--- config.mk ---
export PLATFORM = ihp-sg13g2
export DESIGN_NAME = serial_word_deserializer_flat
export DESIGN_NICKNAME = d
export VERILOG_FILES = /design/src/rtl/serial_word_deserializer_if.sv /design/src/rtl/serial_word_deserializer.sv /design/src/flat_wrapper.sv
export SDC_FILE = /design/constraint.sdc
export NUM_CORES = 1
export LEC_CHECK = 0
export BUFFER_PORTS_ARGS = -buffer_cell sg13g2_buf_2
export CAP_MARGIN = 20
export CORE_UTILIZATION = 45
export DETAILED_ROUTE_END_ITERATION = 10
export GPL_ROUTABILITY_DRIVEN = 0
export PLACE_DENSITY = 0.68
export SLEW_MARGIN = 20
export SYNTH_ARGS = -nofsm -noshare
export SYNTH_HDL_FRONTEND = slang
export SYNTH_SLANG_ARGS = --single-unit
--- constraint.sdc ---
create_clock -name clk -period 1.46 [get_ports clk]
set_input_delay 0.073 -clock clk [delete_from_list [all_inputs] [get_ports clk]]
set_output_delay 0.073 -clock clk [all_outputs]
set_load 0.01 [all_outputs]
--- src/rtl/serial_word_deserializer_if.sv ---
// -----------------------------------------------------------------------------
// serial_word_deserializer_if
// Purpose : bundles the serial-input and parallel-output handshakes of the
//           serial word deserializer, plus its control and status signals.
// Signals : msb_first, frame_sync    control (master -> slave)
//           s_din, s_valid, s_ready  serial bit handshake
//           p_dout, p_valid, p_ready assembled-word handshake
//           bit_cnt                  number of bits held in the partial word
// Modports: slave  - the deserializer itself
//           master - the block driving bits in and taking words out
// -----------------------------------------------------------------------------
interface serial_word_deserializer_if #(
  parameter int WIDTH = 8
);
  localparam int CW = $clog2(WIDTH);

  logic             msb_first;
  logic             frame_sync;
  logic             s_din;
  logic             s_valid;
  logic             s_ready;
  logic [WIDTH-1:0] p_dout;
  logic             p_valid;
  logic             p_ready;
  logic [CW-1:0]    bit_cnt;

  modport slave (
    input  msb_first, frame_sync, s_din, s_valid, p_ready,
    output s_ready, p_dout, p_valid, bit_cnt
  );

  modport master (
    output msb_first, frame_sync, s_din, s_valid, p_ready,
    input  s_ready, p_dout, p_valid, bit_cnt
  );
endinterface

--- src/rtl/serial_word_deserializer.sv ---
// -----------------------------------------------------------------------------
// serial_word_deserializer
// Purpose : assembles WIDTH-bit words from a serial bit stream (one bit per
//           accepted cycle), MSB-first or LSB-first, and presents each word on
//           a registered parallel output with valid/ready backpressure.
// Ports   : clk    - clock, rising edge
//           rst_n  - synchronous active-low reset
//           bus    - serial_word_deserializer_if.slave (see interface header)
// -----------------------------------------------------------------------------
module serial_word_deserializer #(
  parameter int WIDTH = 8
) (
  input  logic                         clk,
  input  logic                         rst_n,
  serial_word_deserializer_if.slave    bus
);
  localparam int CW = $clog2(WIDTH);
  localparam logic [CW-1:0] LAST_IDX = CW'(WIDTH - 1);

  logic [WIDTH-1:0] sr_q, sr_d;
  logic [CW-1:0]    cnt_q, cnt_d;
  logic             order_q, order_d;
  logic [WIDTH-1:0] dout_q, dout_d;
  logic             pvalid_q, pvalid_d;

  logic [WIDTH-1:0] eff_sr;
  logic [CW-1:0]    eff_cnt;
  logic             order_use;
  logic [WIDTH-1:0] shifted;
  logic             s_ready;
  logic             accept;
  logic             first_bit;
  logic             last_bit;

  // The final bit of a word may only enter when the output register can take
  // it. frame_sync restarts the word, so the pending bit is never the last one.
  assign s_ready = rst_n && (bus.frame_sync || (cnt_q != LAST_IDX) ||
                             !pvalid_q || bus.p_ready);
  assign accept  = bus.s_valid && s_ready;

  always_comb begin
    // frame_sync makes the partial word look empty for this cycle.
    eff_cnt   = bus.frame_sync ? '0 : cnt_q;
    eff_sr    = bus.frame_sync ? '0 : sr_q;
    first_bit = (eff_cnt == '0);
    last_bit  = (eff_cnt == LAST_IDX);
    // The first bit of a word uses the live order input; later bits use the
    // order captured with that first bit.
    order_use = first_bit ? bus.msb_first : order_q;
    shifted   = order_use ? {eff_sr[WIDTH-2:0], bus.s_din}
                          : {bus.s_din, eff_sr[WIDTH-1:1]};

    sr_d     = eff_sr;
    cnt_d    = eff_cnt;
    order_d  = order_q;
    dout_d   = dout_q;
    pvalid_d = pvalid_q;

    if (accept) begin
      if (first_bit) begin
        order_d = bus.msb_first;
      end
      if (last_bit) begin
        sr_d  = '0;
        cnt_d = '0;
      end else begin
        sr_d  = shifted;
        cnt_d = eff_cnt + CW'(1);
      end
    end

    // Consume first, then let a completing word override so back-to-back
    // words keep p_valid high with no bubble.
    if (pvalid_q && bus.p_ready) begin
      pvalid_d = 1'b0;
    end
    if (accept && last_bit) begin
      dout_d   = shifted;
      pvalid_d = 1'b1;
    end
  end

  always_ff @(posedge clk) begin
    if (!rst_n) begin
      sr_q     <= '0;
      cnt_q    <= '0;
      order_q  <= 1'b1;
      dout_q   <= '0;
      pvalid_q <= 1'b0;
    end else begin
      sr_q     <= sr_d;
      cnt_q    <= cnt_d;
      order_q  <= order_d;
      dout_q   <= dout_d;
      pvalid_q <= pvalid_d;
    end
  end

  assign bus.s_ready = s_ready;
  assign bus.p_dout  = dout_q;
  assign bus.p_valid = pvalid_q;
  assign bus.bit_cnt = cnt_q;
endmodule

--- src/flat_wrapper.sv ---
// flat-port wrapper written by rule: the top's interface ports become plain ports
module serial_word_deserializer_flat 
#(
  parameter int WIDTH = 8
)
  (clk, rst_n, bus_msb_first, bus_frame_sync, bus_s_din, bus_s_valid, bus_p_ready, bus_s_ready, bus_p_dout, bus_p_valid, bus_bit_cnt);
  serial_word_deserializer_if #(.WIDTH(WIDTH)) bus_i ();
  input  logic clk;
  input  logic rst_n;
  input wire logic [$bits(bus_i.msb_first)-1:0] bus_msb_first;
  input wire logic [$bits(bus_i.frame_sync)-1:0] bus_frame_sync;
  input wire logic [$bits(bus_i.s_din)-1:0] bus_s_din;
  input wire logic [$bits(bus_i.s_valid)-1:0] bus_s_valid;
  input wire logic [$bits(bus_i.p_ready)-1:0] bus_p_ready;
  output wire logic [$bits(bus_i.s_ready)-1:0] bus_s_ready;
  output wire logic [$bits(bus_i.p_dout)-1:0] bus_p_dout;
  output wire logic [$bits(bus_i.p_valid)-1:0] bus_p_valid;
  output wire logic [$bits(bus_i.bit_cnt)-1:0] bus_bit_cnt;
  assign bus_i.msb_first = bus_msb_first;
  assign bus_i.frame_sync = bus_frame_sync;
  assign bus_i.s_din = bus_s_din;
  assign bus_i.s_valid = bus_s_valid;
  assign bus_i.p_ready = bus_p_ready;
  assign bus_s_ready = bus_i.s_ready;
  assign bus_p_dout = bus_i.p_dout;
  assign bus_p_valid = bus_i.p_valid;
  assign bus_bit_cnt = bus_i.bit_cnt;
  serial_word_deserializer #(.WIDTH(WIDTH)) u_core (.clk(clk), .rst_n(rst_n), .bus(bus_i));
endmodule
==> tab_implementation.tex, run 1 <==
\begin{tabular}{lr}
\hline
Metric & Value \\
\hline
\multicolumn{2}{l}{\textbf{Status}} \\
Status & complete, no violations \\
\multicolumn{2}{l}{\textbf{Clock network}} \\
Clock tree from TritonCTS & done \\
TritonCTS Buffers & 5 \\
CTS Buffer Depth & 2 \\
Total clock sinks & 21 \\
Number of hold buffers added after cts & 0 \\
Number of gates resized after cts & 0 \\
CTS H-Tree Depth & 2 \\
Clock latency on the worst-skew pair & 0.20 ns \\
Clk Tree Root Cell & sg13g2\_buf\_2 \\
\# Post-CTS Setup Buffers & 0 \\
Clock transition at the registers of the reported paths & 0.07 ns \\
\multicolumn{2}{l}{\textbf{GRT}} \\
Overall routing resource usage & 0.04855 \\
Wire length of the first global-routing pass & 5083 um \\
Number of antenna violations at the first check in global routing & 0 \\
Pin count of the biggest net entering global routing & 9 \\
Vias in the first global route & 870 \\
GRT overflow & 0 \\
\multicolumn{2}{l}{\textbf{Synth}} \\
Biggest area contributors in the synthesized netlist & sg13g2\_dfrbpq\_1 54\%, sg13g2\_nor2\_1 7.6\%, sg13g2\_mux2\_1 6.7\% \\
Share of the yosys chip area belonging to registers & 0.5391 \\
Count of yosys warnings during synthesis & 1 \\
Top flip-flop cell by instance count after synthesis & sg13g2\_dfrbpq\_1 \\
Distinct cell type count after synthesis & 27 \\
Post-Synthesis Cell Area & 1909 sq um \\
Cell type with the largest total area after synthesis & sg13g2\_dfrbpq\_1 \\
Synth Instances & 110 \\
Share of the synthesized area in the top cell type & 0.5391 \\
Mean cell area of the mapped netlist & 17.35 sq um \\
Post-synthesis register bit count & 21 \\
\multicolumn{2}{l}{\textbf{Power}} \\
Static leakage & 112.4 nW \\
VDD IR max & 4001 uV \\
Power density over the cells & 457.6 nW/um\^{}2 \\
\multicolumn{2}{l}{\textbf{Place}} \\
HPWL Detailed & 2509 um \\
Number of buffer cells added on primary ports & 19 \\
Setup Slack @ Placement & 0.1771 ns \\
\multicolumn{2}{l}{\textbf{STA}} \\
Worst Tran Pin Value & 0.3492 ns \\
Highest achievable clock rate & 761.3 MHz \\
Worst Slack Setup Final & 0.1465 ns \\
Number of hold violations in the final report & 0 \\
Final setup violation count & 0 \\
Worst-case headroom to the max-slew limit & 0.8607 \\
Final-layout worst hold slack & 0.05326 ns \\
Min cycle time layout & 1.314 ns \\
Post-route fraction of the period consumed by the critical path & 0.8997 \\
Setup repair after global routing missed its margin & false \\
Pins over their fanout limit & 0 \\
Post-Route Setup TNS & 0 ns \\
Max-slew violation count & 0 \\
Worst Clk Skew & 0.007640 ns \\
\multicolumn{2}{l}{\textbf{Route}} \\
Post-route ant nets & 0 \\
Number of design rule violations left after detail routing & 0 \\
Number of iterations in the first detailed-routing pass & 4 \\
DRT iter0 DRCs & 30 \\
Wirelength per Cell & 19.73 um \\
Routed vias & 812 \\
Routed wire length & 3118 um \\
Detailed-route vias per instance & 5.139 \\
\multicolumn{2}{l}{\textbf{Floorplanning}} \\
Height of the die & 100.1 um \\
Die outline area & 10,030 sq um \\
Core region area & 3919 sq um \\
Number of top-level pins & 20 \\
Width of the die & 100.1 um \\
Number of standard-cell rows in the floorplan & 16 \\
Inserted tap cell count & 0 \\
Initial standard-cell utilization of the core & 0.4870 \\
\multicolumn{2}{l}{\textbf{Min path}} \\
Worst min-delay path class & in2reg \\
Hold Path Depth & 2 \\
Min-Delay Startpoint & rst\_n \\
\multicolumn{2}{l}{\textbf{Worst setup path}} \\
Sort of element at the start of the critical path & flop \\
Worst Setup Path Type & reg2reg \\
Arrival time reported for the critical path endpoint & 1.40 ns \\
Startpoint of the worst-slack reg-to-reg timing path & u\_core.bus.bit\_cnt[1]\$\_SDFF\_PN0\_ \\
Start point of the critical path & u\_core.bus.bit\_cnt[1]\$\_SDFF\_PN0\_ \\
Logic depth of the worst register-to-register path & 6 \\
Required time of the critical path & 1.55 ns \\
Sort of element at the end of the critical path & flop \\
Crit path max fanout & 8 \\
\multicolumn{2}{l}{\textbf{Cells and area}} \\
Growth of design area from synthesis to finish & 19.01\% \\
Final cell utilization of the core & 0.5796 \\
Number of inserted diodes & 0 \\
Fraction of layout cells with a size suffix above 1 & 0.1709 \\
Layout net count & 164 \\
\multicolumn{2}{l}{\textbf{Flow run}} \\
Number of maximum-capacitance constraint violations & 0 \\
\hline
\end{tabular}
## worst max-delay path, cell delays in order (launching register included)
cell and delay, ns:
sg13g2_dfrbpq_1 0.25, sg13g2_or3_1 0.17, sg13g2_a221oi_1 0.18, sg13g2_buf_1 0.24, sg13g2_mux2_2 0.24, sg13g2_a22oi_1 0.09
sg13g2_inv_1 0.04
## routing by layer
| layer | wire length (um) | track usage |
|---|---|---|
| Metal5 | 0 | 0 |
| Metal4 | 54 | 0 |
| Metal3 | 1409 | 0.07724 |
| Metal2 | 1654 | 0.1224 |
## layout by cell type (no fill, tap or decap), types with 2 or more instances in the layout
master,n
sg13g2_inv_1,13
sg13g2_buf_1,5
sg13g2_nand4_1,3
sg13g2_mux2_1,7
sg13g2_a22oi_1,9
sg13g2_nor2_1,20
sg13g2_nor2b_1,6
sg13g2_buf_2,24
sg13g2_dfrbpq_1,21
sg13g2_nor3_1,2
sg13g2_and2_1,3
sg13g2_o21ai_1,8
sg13g2_tiehi,21
sg13g2_nand2b_1,3
sg13g2_nand2_1,2
## where the power goes
part | internal, mW | switching [mW]
combinational | 0.0278 | 0.0330
clock | 0.0746 | 0.125
sequential | 0.776 | 0.00289
## cell type report
cell class              count  area [sq um]
clock buffers               5         45.36
clock inverters             3         16.33
fillers                   213          1647
inverters                  10         54.43
multi-input cells          74         765.7
flip-flops and latches     21          1029
tie cells                  21         152.4
repair buffers             24         208.7
## stage by stage
step           area [sq um]  cells  total power, mW
2_1_floorplan          2054    130           0.8367
3_3_place_gp           2210    150           0.8523
3_5_place_dp           2210    150           0.8535
4_1_cts                2272    158            1.044
5_1_grt                2272    158            1.072
6_report               2272    158            1.040
## logic make-up after synthesis
| family | synth area share |
|---|---|
| AND/OR/NAND/NOR | 0.1997 |
| flip-flops | 0.5391 |
| AO/OA/AOI/OAI | 0.1092 |
| buffers and inverters | 0.05609 |
| multiplexers | 0.07701 |
| XOR/XNOR | 0.01521 |
| other | 0.003803 |
## flip-flops by register name (all words and copies together) (netlist names)
register	cells
u_core.order_q	1
u_core.bus.p_dout	8
u_core.sr_q	8
u_core.bus.bit_cnt	3
u_core.bus.p_valid	1
## path summary, 6_finish.rpt
kind                                      end  slack (ns)
hold reg to reg     u_core.sr_q[0]$_SDFF_PN0_        0.33
setup reg to reg    u_core.sr_q[6]$_SDFF_PN0_        0.15
setup / recovery    u_core.sr_q[6]$_SDFF_PN0_        0.15
hold / removal    u_core.order_q$_SDFFE_PN1P_        0.05
## synth_stat cells (2+ instances only)
| library cell | count |
|---|---|
| sg13g2_a22oi_1 | 9 |
| sg13g2_and2_1 | 3 |
| sg13g2_buf_1 | 2 |
| sg13g2_dfrbpq_1 | 21 |
| sg13g2_inv_1 | 10 |
| sg13g2_mux2_1 | 7 |
| sg13g2_nand2_1 | 2 |
| sg13g2_nand2b_1 | 3 |
| sg13g2_nand4_1 | 3 |
| sg13g2_nor2_1 | 20 |
| sg13g2_nor2b_1 | 6 |
| sg13g2_nor3_1 | 2 |
| sg13g2_o21ai_1 | 8 |
No activity file was read; power rests on OpenSTA's default activity.
==> run 2, diff against run 1 <==
CORE_AREA = 18 18 81 84   (was default)
CORE_UTILIZATION = default   (was 45)
DIE_AREA = 0 0 99 102   (was default)
PLACE_DENSITY = 0.73   (was 0.68)
==> tab_implementation.tex, run 2 (same netlist as run 1, synthesis figures left out) <==
\begin{tabular}{lr}
\hline
Metric & Value \\
\hline
\multicolumn{2}{l}{\textbf{STA}} \\
Setup repair after global routing missed its margin & false \\
Min cycle time layout & 1.288 ns (-0.02511 ns) \\
Post-route fraction of the period consumed by the critical path & 0.8825 (-0.01720) \\
Final setup violation count & 0 (unchanged) \\
Highest achievable clock rate & 776.2 MHz (+1.9\%) \\
Worst-case headroom to the max-slew limit & 0.8495 (-0.01126) \\
Max-slew violation count & 0 (unchanged) \\
Number of hold violations in the final report & 0 (unchanged) \\
Final-layout worst hold slack & 0.1032 ns (+0.04995 ns) \\
Pins over their fanout limit & 0 (unchanged) \\
Worst Tran Pin Value & 0.3775 ns (+0.02823 ns) \\
Worst Clk Skew & 0.01015 ns (+0.002511 ns) \\
Post-Route Setup TNS & 0 ns (unchanged) \\
\multicolumn{2}{l}{\textbf{Worst setup path}} \\
Logic depth of the worst register-to-register path & 6 (unchanged) \\
Crit path max fanout & 8 (unchanged) \\
Arrival time reported for the critical path endpoint & 1.37 ns (-0.03 ns) \\
Slack of the worst reg-to-reg path & 0.17 ns (+0.03 ns) \\
Sort of element at the end of the critical path & flop \\
Worst Setup Path Type & reg2reg \\
Startpoint of the worst-slack reg-to-reg timing path & u\_core.bus.bit\_cnt[1]\$\_SDFF\_PN0\_ \\
Required time of the critical path & 1.55 ns (about the same) \\
Worst flop-to-flop path endpoint & u\_core.bus.p\_dout[6]\$\_SDFFE\_PN0P\_ \\
Sort of element at the start of the critical path & flop \\
\multicolumn{2}{l}{\textbf{Place}} \\
Number of buffer cells added on primary ports & 19 (unchanged) \\
Placed Area & 2210 sq um (unchanged) \\
HPWL Detailed & 2552 um (+1.7\%) \\
\multicolumn{2}{l}{\textbf{Power}} \\
Power density over the cells & 458.4 nW/um\^{}2 (+0.16\%) \\
Total power of the final layout & 1.041 mW (+0.16\%) \\
Static leakage & 115.2 nW (+2.5\%) \\
VDD IR max & 2834 uV (-29\%) \\
\multicolumn{2}{l}{\textbf{Route}} \\
Routed wire length & 3215 um (+3.1\%) \\
Routed wire length on Metal4 & 16 um (-70\%) \\
Wirelength per Cell & 20.35 um (+3.1\%) \\
Detailed-routing wirelength on Metal2 & 1866 um (+13\%) \\
Detailed-route vias per instance & 5.234 (+1.8\%) \\
Routed vias & 827 (+1.8\%) \\
DRT iter0 DRCs & 89 (+200\%) \\
Number of iterations in the first detailed-routing pass & 4 (unchanged) \\
Post-route ant nets & 0 (unchanged) \\
Total Metal3 wirelength after detailed routing & 1332 um (-5.5\%) \\
Number of design rule violations left after detail routing & 0 (unchanged) \\
\multicolumn{2}{l}{\textbf{Cells and area}} \\
Growth of design area from synthesis to finish & 19.01\% (unchanged) \\
Layout net count & 164 (unchanged) \\
Total non-filler cell area in the finished layout & 2272 sq um (unchanged) \\
Fraction of layout cells with a size suffix above 1 & 0.1709 (unchanged) \\
Final cell utilization of the core & 0.5665 (-0.01311) \\
Highest-count cells in the layout ignoring fill and taps & 24 x sg13g2\_buf\_2, 21 x sg13g2\_dfrbpq\_1, 21 x sg13g2\_tiehi, 20 x sg13g2\_nor2\_1, 13 x sg13g2\_inv\_1 \\
Leading cell type in the layout, fill and taps excluded & sg13g2\_buf\_2 \\
Number of inserted diodes & 0 (unchanged) \\
Number of fill cells in the layout & 229 (+7.5\%) \\
\multicolumn{2}{l}{\textbf{Clock network}} \\
Clock tree from TritonCTS & done \\
Clk Tree Root Cell & sg13g2\_buf\_2 \\
Clock transition at the registers of the reported paths & 0.07 ns (about the same) \\
Number of hold buffers added after cts & 0 (unchanged) \\
Total clock sinks & 21 (unchanged) \\
Number of gates resized after cts & 0 (unchanged) \\
Clock latency on the worst-skew pair & 0.21 ns (about the same) \\
\# Post-CTS Setup Buffers & 0 (unchanged) \\
TritonCTS Buffers & 5 (unchanged) \\
CTS Buffer Depth & 2 (unchanged) \\
CTS H-Tree Depth & 2 (unchanged) \\
\multicolumn{2}{l}{\textbf{Min path}} \\
Worst Hold Endpoint & u\_core.bus.p\_valid\$\_SDFFE\_PN0P\_ \\
Worst min-delay path class & in2reg \\
Hold Path Depth & 3 (+1) \\
Min-Delay Startpoint & bus\_p\_ready \\
\multicolumn{2}{l}{\textbf{Flow run}} \\
Number of maximum-capacitance constraint violations & 0 (unchanged) \\
\multicolumn{2}{l}{\textbf{Floorplanning}} \\
Number of standard-cell rows in the floorplan & 17 (+1) \\
Inserted tap cell count & 0 (unchanged) \\
Initial standard-cell utilization of the core & 0.4760 (-0.01102) \\
Height of the die & 102 um (+1.9\%) \\
Number of top-level pins & 20 (unchanged) \\
Die outline area & 10,100 sq um (+0.72\%) \\
Core region area & 4010 sq um (+2.3\%) \\
Width of the die & 99 um (-1.1\%) \\
\multicolumn{2}{l}{\textbf{GRT}} \\
Pin count of the biggest net entering global routing & 9 (unchanged) \\
Wire length of the first global-routing pass & 5277 um (+3.8\%) \\
Overall routing resource usage & 0.05017 (+0.001620) \\
Vias in the first global route & 855 (-1.7\%) \\
Number of antenna violations at the first check in global routing & 0 (unchanged) \\
GRT overflow & 0 (unchanged) \\
\multicolumn{2}{l}{\textbf{Status}} \\
Status & complete, no violations \\
\hline
\end{tabular}
run 2: stage by stage:
step	cells	setup WS [ns]
after global placement	150	0.2314
after global routing	158	0.08465
after detailed placement	150	0.2109
after floorplan	130	0.3631
after CTS	158	0.1778
final	158	0.1716
run 2: area by class of cell:
cell class,instances,area (sq um),area share
sequential,21,1029,0.4529
timing repair buffer,24,208.7,0.09185
inverter,10,54.43,0.02396
clock buffer,5,45.36,0.01997
multi-input combinational,74,765.7,0.3371
tie,21,152.4,0.06709
clock inverter,3,16.33,0.007188
run 2: power by group:
part	internal (mW)	switching [mW]
registers	0.776	0.00316
clock network	0.0746	0.126
logic	0.0278	0.0336
total	0.878	0.163
run 2: how the worst max path moves through the flow:
| stage | start | cells after the start | end | slack (ns) |
|---|---|---|---|---|
| 2_1_floorplan | u_core.bus.bit_cnt[1]$_SDFF_PN0_ | 6 | u_core.sr_q[6]$_SDFF_PN0_ | 0.36 |
| 3_3_place_gp | u_core.bus.bit_cnt[1]$_SDFF_PN0_ | 6 | u_core.bus.p_dout[6]$_SDFFE_PN0P_ | 0.23 |
| 3_5_place_dp | u_core.bus.bit_cnt[1]$_SDFF_PN0_ | 6 | u_core.bus.p_dout[6]$_SDFFE_PN0P_ | 0.21 |
| 4_1_cts | u_core.bus.bit_cnt[1]$_SDFF_PN0_ | 6 | u_core.bus.p_dout[6]$_SDFFE_PN0P_ | 0.18 |
| 5_1_grt | u_core.bus.bit_cnt[1]$_SDFF_PN0_ | 6 | u_core.bus.p_dout[5]$_SDFFE_PN0P_ | 0.08 |
| 6_report | u_core.bus.bit_cnt[1]$_SDFF_PN0_ | 6 | u_core.bus.p_dout[6]$_SDFFE_PN0P_ | 0.17 |
run 2: worst max-delay path, stage by stage, from the launching register on:
cell	delay, ns
sg13g2_dfrbpq_1	0.24
sg13g2_or3_1	0.17
sg13g2_a221oi_1	0.16
sg13g2_buf_1	0.24
sg13g2_mux2_2	0.24
sg13g2_nor2_1	0.08
sg13g2_nor2_1	0.05
run 2: routing by layer:
layer   GRT usage  up-vias  part of all wire
Metal1          -      462                 -
Metal2     0.1373      356              0.58
Metal3    0.07023        9              0.41
Metal4          0        0            0.0050
Metal5          0        -                 0
==> run 3, diff against run 2 <==
CORE_AREA = default   (was 18 18 81 84)
CORE_UTILIZATION = 30   (was default)
DIE_AREA = default   (was 0 0 99 102)
GPL_ROUTABILITY_DRIVEN = default   (was 0)
HOLD_SLACK_MARGIN = 0.12   (was default)
PLACE_DENSITY = default   (was 0.73)
==> tab_implementation.tex, run 3 (same netlist as run 1, synthesis figures left out) <==
\begin{tabular}{lr}
\hline
Metric & Value \\
\hline
\multicolumn{2}{l}{\textbf{Clock network}} \\
Number of gates resized after cts & 0 (unchanged) \\
Clock latency on the worst-skew pair & 0.19 ns (-0.02 ns) \\
CTS H-Tree Depth & 2 (unchanged) \\
Clock transition at the registers of the reported paths & 0.05 ns (-0.02 ns) \\
Total clock sinks & 21 (unchanged) \\
\# Post-CTS Setup Buffers & 0 (unchanged) \\
Clk Tree Root Cell & sg13g2\_buf\_4 \\
Clock tree from TritonCTS & done \\
CTS Buffer Depth & 2 (unchanged) \\
TritonCTS Buffers & 5 (unchanged) \\
\multicolumn{2}{l}{\textbf{Power}} \\
Power density over the cells & 477.6 nW/um\^{}2 (+4.2\%) \\
Switching Fraction & 0.1535 (-0.002801) \\
Static leakage & 234.7 nW (+100\%) \\
Comb power frac & 0.056 (-0.003) \\
Internal power & 0.9422 mW (+7.3\%) \\
Clock share of power & 0.240 (+0.047) \\
Total power of the final layout & 1.113 mW (+6.9\%) \\
VDD IR max & 3386 uV (+19\%) \\
Reported net switching power & 0.1709 mW (+5.0\%) \\
Sequential power share & 0.703 (-0.045) \\
\multicolumn{2}{l}{\textbf{Route}} \\
Number of iterations in the first detailed-routing pass & 4 (unchanged) \\
Post-route ant nets & 0 (unchanged) \\
Routed vias & 836 (+1.1\%) \\
Number of design rule violations left after detail routing & 0 (unchanged) \\
DRT iter0 DRCs & 46 (-48\%) \\
Detailed-route vias per instance & 5.225 (-0.18\%) \\
Wirelength per Cell & 20.32 um (-0.14\%) \\
Routed wire length & 3251 um (+1.1\%) \\
\multicolumn{2}{l}{\textbf{Worst setup path}} \\
Crit path max fanout & 5 (-3) \\
Worst path max stage delay & 0.42 ns (+0.18 ns) \\
Buffer and inverter count on the worst path & 1 (unchanged) \\
Slack of the worst reg-to-reg path & 0.15 ns (-0.02 ns) \\
Worst flop-to-flop path endpoint & u\_core.bus.p\_valid\$\_SDFFE\_PN0P\_ \\
Required time of the critical path & 1.53 ns (-0.02 ns) \\
Startpoint of the worst-slack reg-to-reg timing path & u\_core.bus.bit\_cnt[0]\$\_SDFF\_PN0\_ \\
Worst Setup Path Type & reg2reg \\
Logic depth of the worst register-to-register path & 5 (-1) \\
Critical-path cell with the highest stage delay & sg13g2\_dlygate4sd3\_1 \\
Arrival time reported for the critical path endpoint & 1.38 ns (about the same) \\
Cell-by-cell listing of the critical path & nor2b\_2 -> and3\_1 -> nand4\_1 -> dlygate4sd3\_1 -> a21oi\_1 \\
Critical path's top delay family & simple AND/OR/NAND/NOR gates \\
Sort of element at the end of the critical path & flop \\
Sort of element at the start of the critical path & flop \\
\multicolumn{2}{l}{\textbf{Cells and area}} \\
Final cell utilization of the core & 0.3894 (-0.1771) \\
Fraction of layout cells with a size suffix above 1 & 0.1688 (-0.002136) \\
Number of fill cells in the layout & 389 (+70\%) \\
Number of inserted diodes & 0 (unchanged) \\
Cell Count, Final, Fillers Out & 160 (+1.3\%) \\
Layout net count & 166 (+1.2\%) \\
Growth of design area from synthesis to finish & 22.15\% \\
Highest-count cells in the layout ignoring fill and taps & 21 x sg13g2\_dfrbpq\_1, 21 x sg13g2\_tiehi, 20 x sg13g2\_nor2\_1, 19 x sg13g2\_buf\_2, 13 x sg13g2\_inv\_1 \\
\multicolumn{2}{l}{\textbf{STA}} \\
Number of hold violations in the final report & 0 (unchanged) \\
Setup repair after global routing missed its margin & false \\
Min cycle time layout & 1.308 ns (+0.02005 ns) \\
Post-route fraction of the period consumed by the critical path & 0.8962 (+0.01373) \\
Worst-case headroom to the max-slew limit & 0.8525 (+0.002993) \\
Final setup violation count & 0 (unchanged) \\
Worst Tran Pin Value & 0.3700 ns (-0.007504 ns) \\
Max-slew violation count & 0 (unchanged) \\
Highest achievable clock rate & 764.3 MHz (-1.5\%) \\
Final-layout worst hold slack & 0.1348 ns (+0.03163 ns) \\
Post-Route Setup TNS & 0 ns (unchanged) \\
Pins over their fanout limit & 0 (unchanged) \\
Worst Clk Skew & 0.003695 ns (-0.006456 ns) \\
\multicolumn{2}{l}{\textbf{Floorplanning}} \\
Number of standard-cell rows in the floorplan & 20 (+3) \\
Height of the die & 114.8 um (+13\%) \\
Width of the die & 114.8 um (+16\%) \\
Number of top-level pins & 20 (unchanged) \\
Die outline area & 13,170 sq um (+30\%) \\
Inserted tap cell count & 0 (unchanged) \\
Initial standard-cell utilization of the core & 0.3188 (-0.1572) \\
Core region area & 5988 sq um (+49\%) \\
\multicolumn{2}{l}{\textbf{GRT}} \\
Vias in the first global route & 908 (+6.2\%) \\
Wire length of the first global-routing pass & 5400 um (+2.3\%) \\
GRT overflow & 0 (unchanged) \\
Number of antenna violations at the first check in global routing & 0 (unchanged) \\
Pin count of the biggest net entering global routing & 9 (unchanged) \\
Overall routing resource usage & 0.03897 (-0.01120) \\
\multicolumn{2}{l}{\textbf{Min path}} \\
Min-Delay Startpoint & bus\_p\_ready \\
Worst min-delay path class & in2reg \\
Hold Path Depth & 3 (unchanged) \\
Worst Hold Endpoint & u\_core.bus.p\_valid\$\_SDFFE\_PN0P\_ \\
\multicolumn{2}{l}{\textbf{Status}} \\
Status & complete, no violations \\
\multicolumn{2}{l}{\textbf{Place}} \\
HPWL Detailed & 2470 um (-3.2\%) \\
Placed Cells incl. Taps & 150 (unchanged) \\
Number of buffer cells added on primary ports & 19 (unchanged) \\
Routability congestion estimate & 0.4381 \\
\multicolumn{2}{l}{\textbf{Flow run}} \\
Number of maximum-capacitance constraint violations & 0 (unchanged) \\
\hline
\end{tabular}
run 3: cell count changes in the layout (fill, tap and decap cells not counted), sizes merged:
cell,before,now
dlygate4sd3,0,2
run 3: cell type report:
type                    count  area (sq um)  share of cell area
flip-flops and latches     21          1029              0.4412
multi-input cells          74         765.7              0.3284
repair buffers             26         241.3              0.1035
tie cells                  21         152.4             0.06537
clock buffers               5         72.58             0.03113
inverters                  10         54.43             0.02335
clock inverters             3         16.33            0.007004
run 3: per-layer routing:
metal / track usage / routed length [um] / vias to the layer above
Metal5: 0 / 0 / -
Metal4: 0 / 27 / 0
Metal3: 0.05484 / 1359 / 6
Metal2: 0.1076 / 1864 / 361
Metal1: - / - / 469
run 3: timing repair:
item	4_1_cts	5_1_grt
setup endpoints to repair	0	1
hold endpoints to repair	1	0
hold buffers	2	0
run 3: how the worst max path moves through the flow:
stage	startpoint	slack, ns	end	cells after the start
detailed placement	u_core.bus.bit_cnt[1]$_SDFF_PN0_	0.21	u_core.sr_q[6]$_SDFF_PN0_	6
finish	u_core.bus.bit_cnt[0]$_SDFF_PN0_	0.15	u_core.bus.p_valid$_SDFFE_PN0P_	5
global placement	u_core.bus.bit_cnt[1]$_SDFF_PN0_	0.22	u_core.sr_q[7]$_SDFF_PN0_	6
floorplan	u_core.bus.bit_cnt[1]$_SDFF_PN0_	0.36	u_core.sr_q[6]$_SDFF_PN0_	6
global route	u_core.bus.bit_cnt[0]$_SDFF_PN0_	0.01	u_core.bus.p_valid$_SDFFE_PN0P_	5
CTS	u_core.bus.bit_cnt[0]$_SDFF_PN0_	0.16	u_core.bus.p_valid$_SDFFE_PN0P_	5
run 3: power by group through the flow:
| stage | registers [mW] | clock network, mW | logic [mW] |
|---|---|---|---|
| after floorplan | 0.793 | 0 | 0.0438 |
| after global placement | 0.793 | 0 | 0.0592 |
| after detailed placement | 0.793 | 0 | 0.0598 |
| after CTS | 0.782 | 0.281 | 0.0616 |
| after global routing | 0.782 | 0.311 | 0.0693 |
| final | 0.783 | 0.267 | 0.0629 |
run 3: through the flow:
stage	area, sq um	setup WS [ns]
after floorplan	2054	0.3631
after global placement	2210	0.2203
after detailed placement	2210	0.2101
after CTS	2332	0.1591
after global routing	2332	0.01081
final	2332	0.1515
run 3: worst register-to-register path, stage by stage, from the launching register on:
cell and delay, ns:
sg13g2_dfrbpq_1 0.22, sg13g2_nor2b_2 0.16, sg13g2_and3_1 0.19, sg13g2_nand4_1 0.13
sg13g2_dlygate4sd3_1 0.42, sg13g2_a21oi_1 0.07
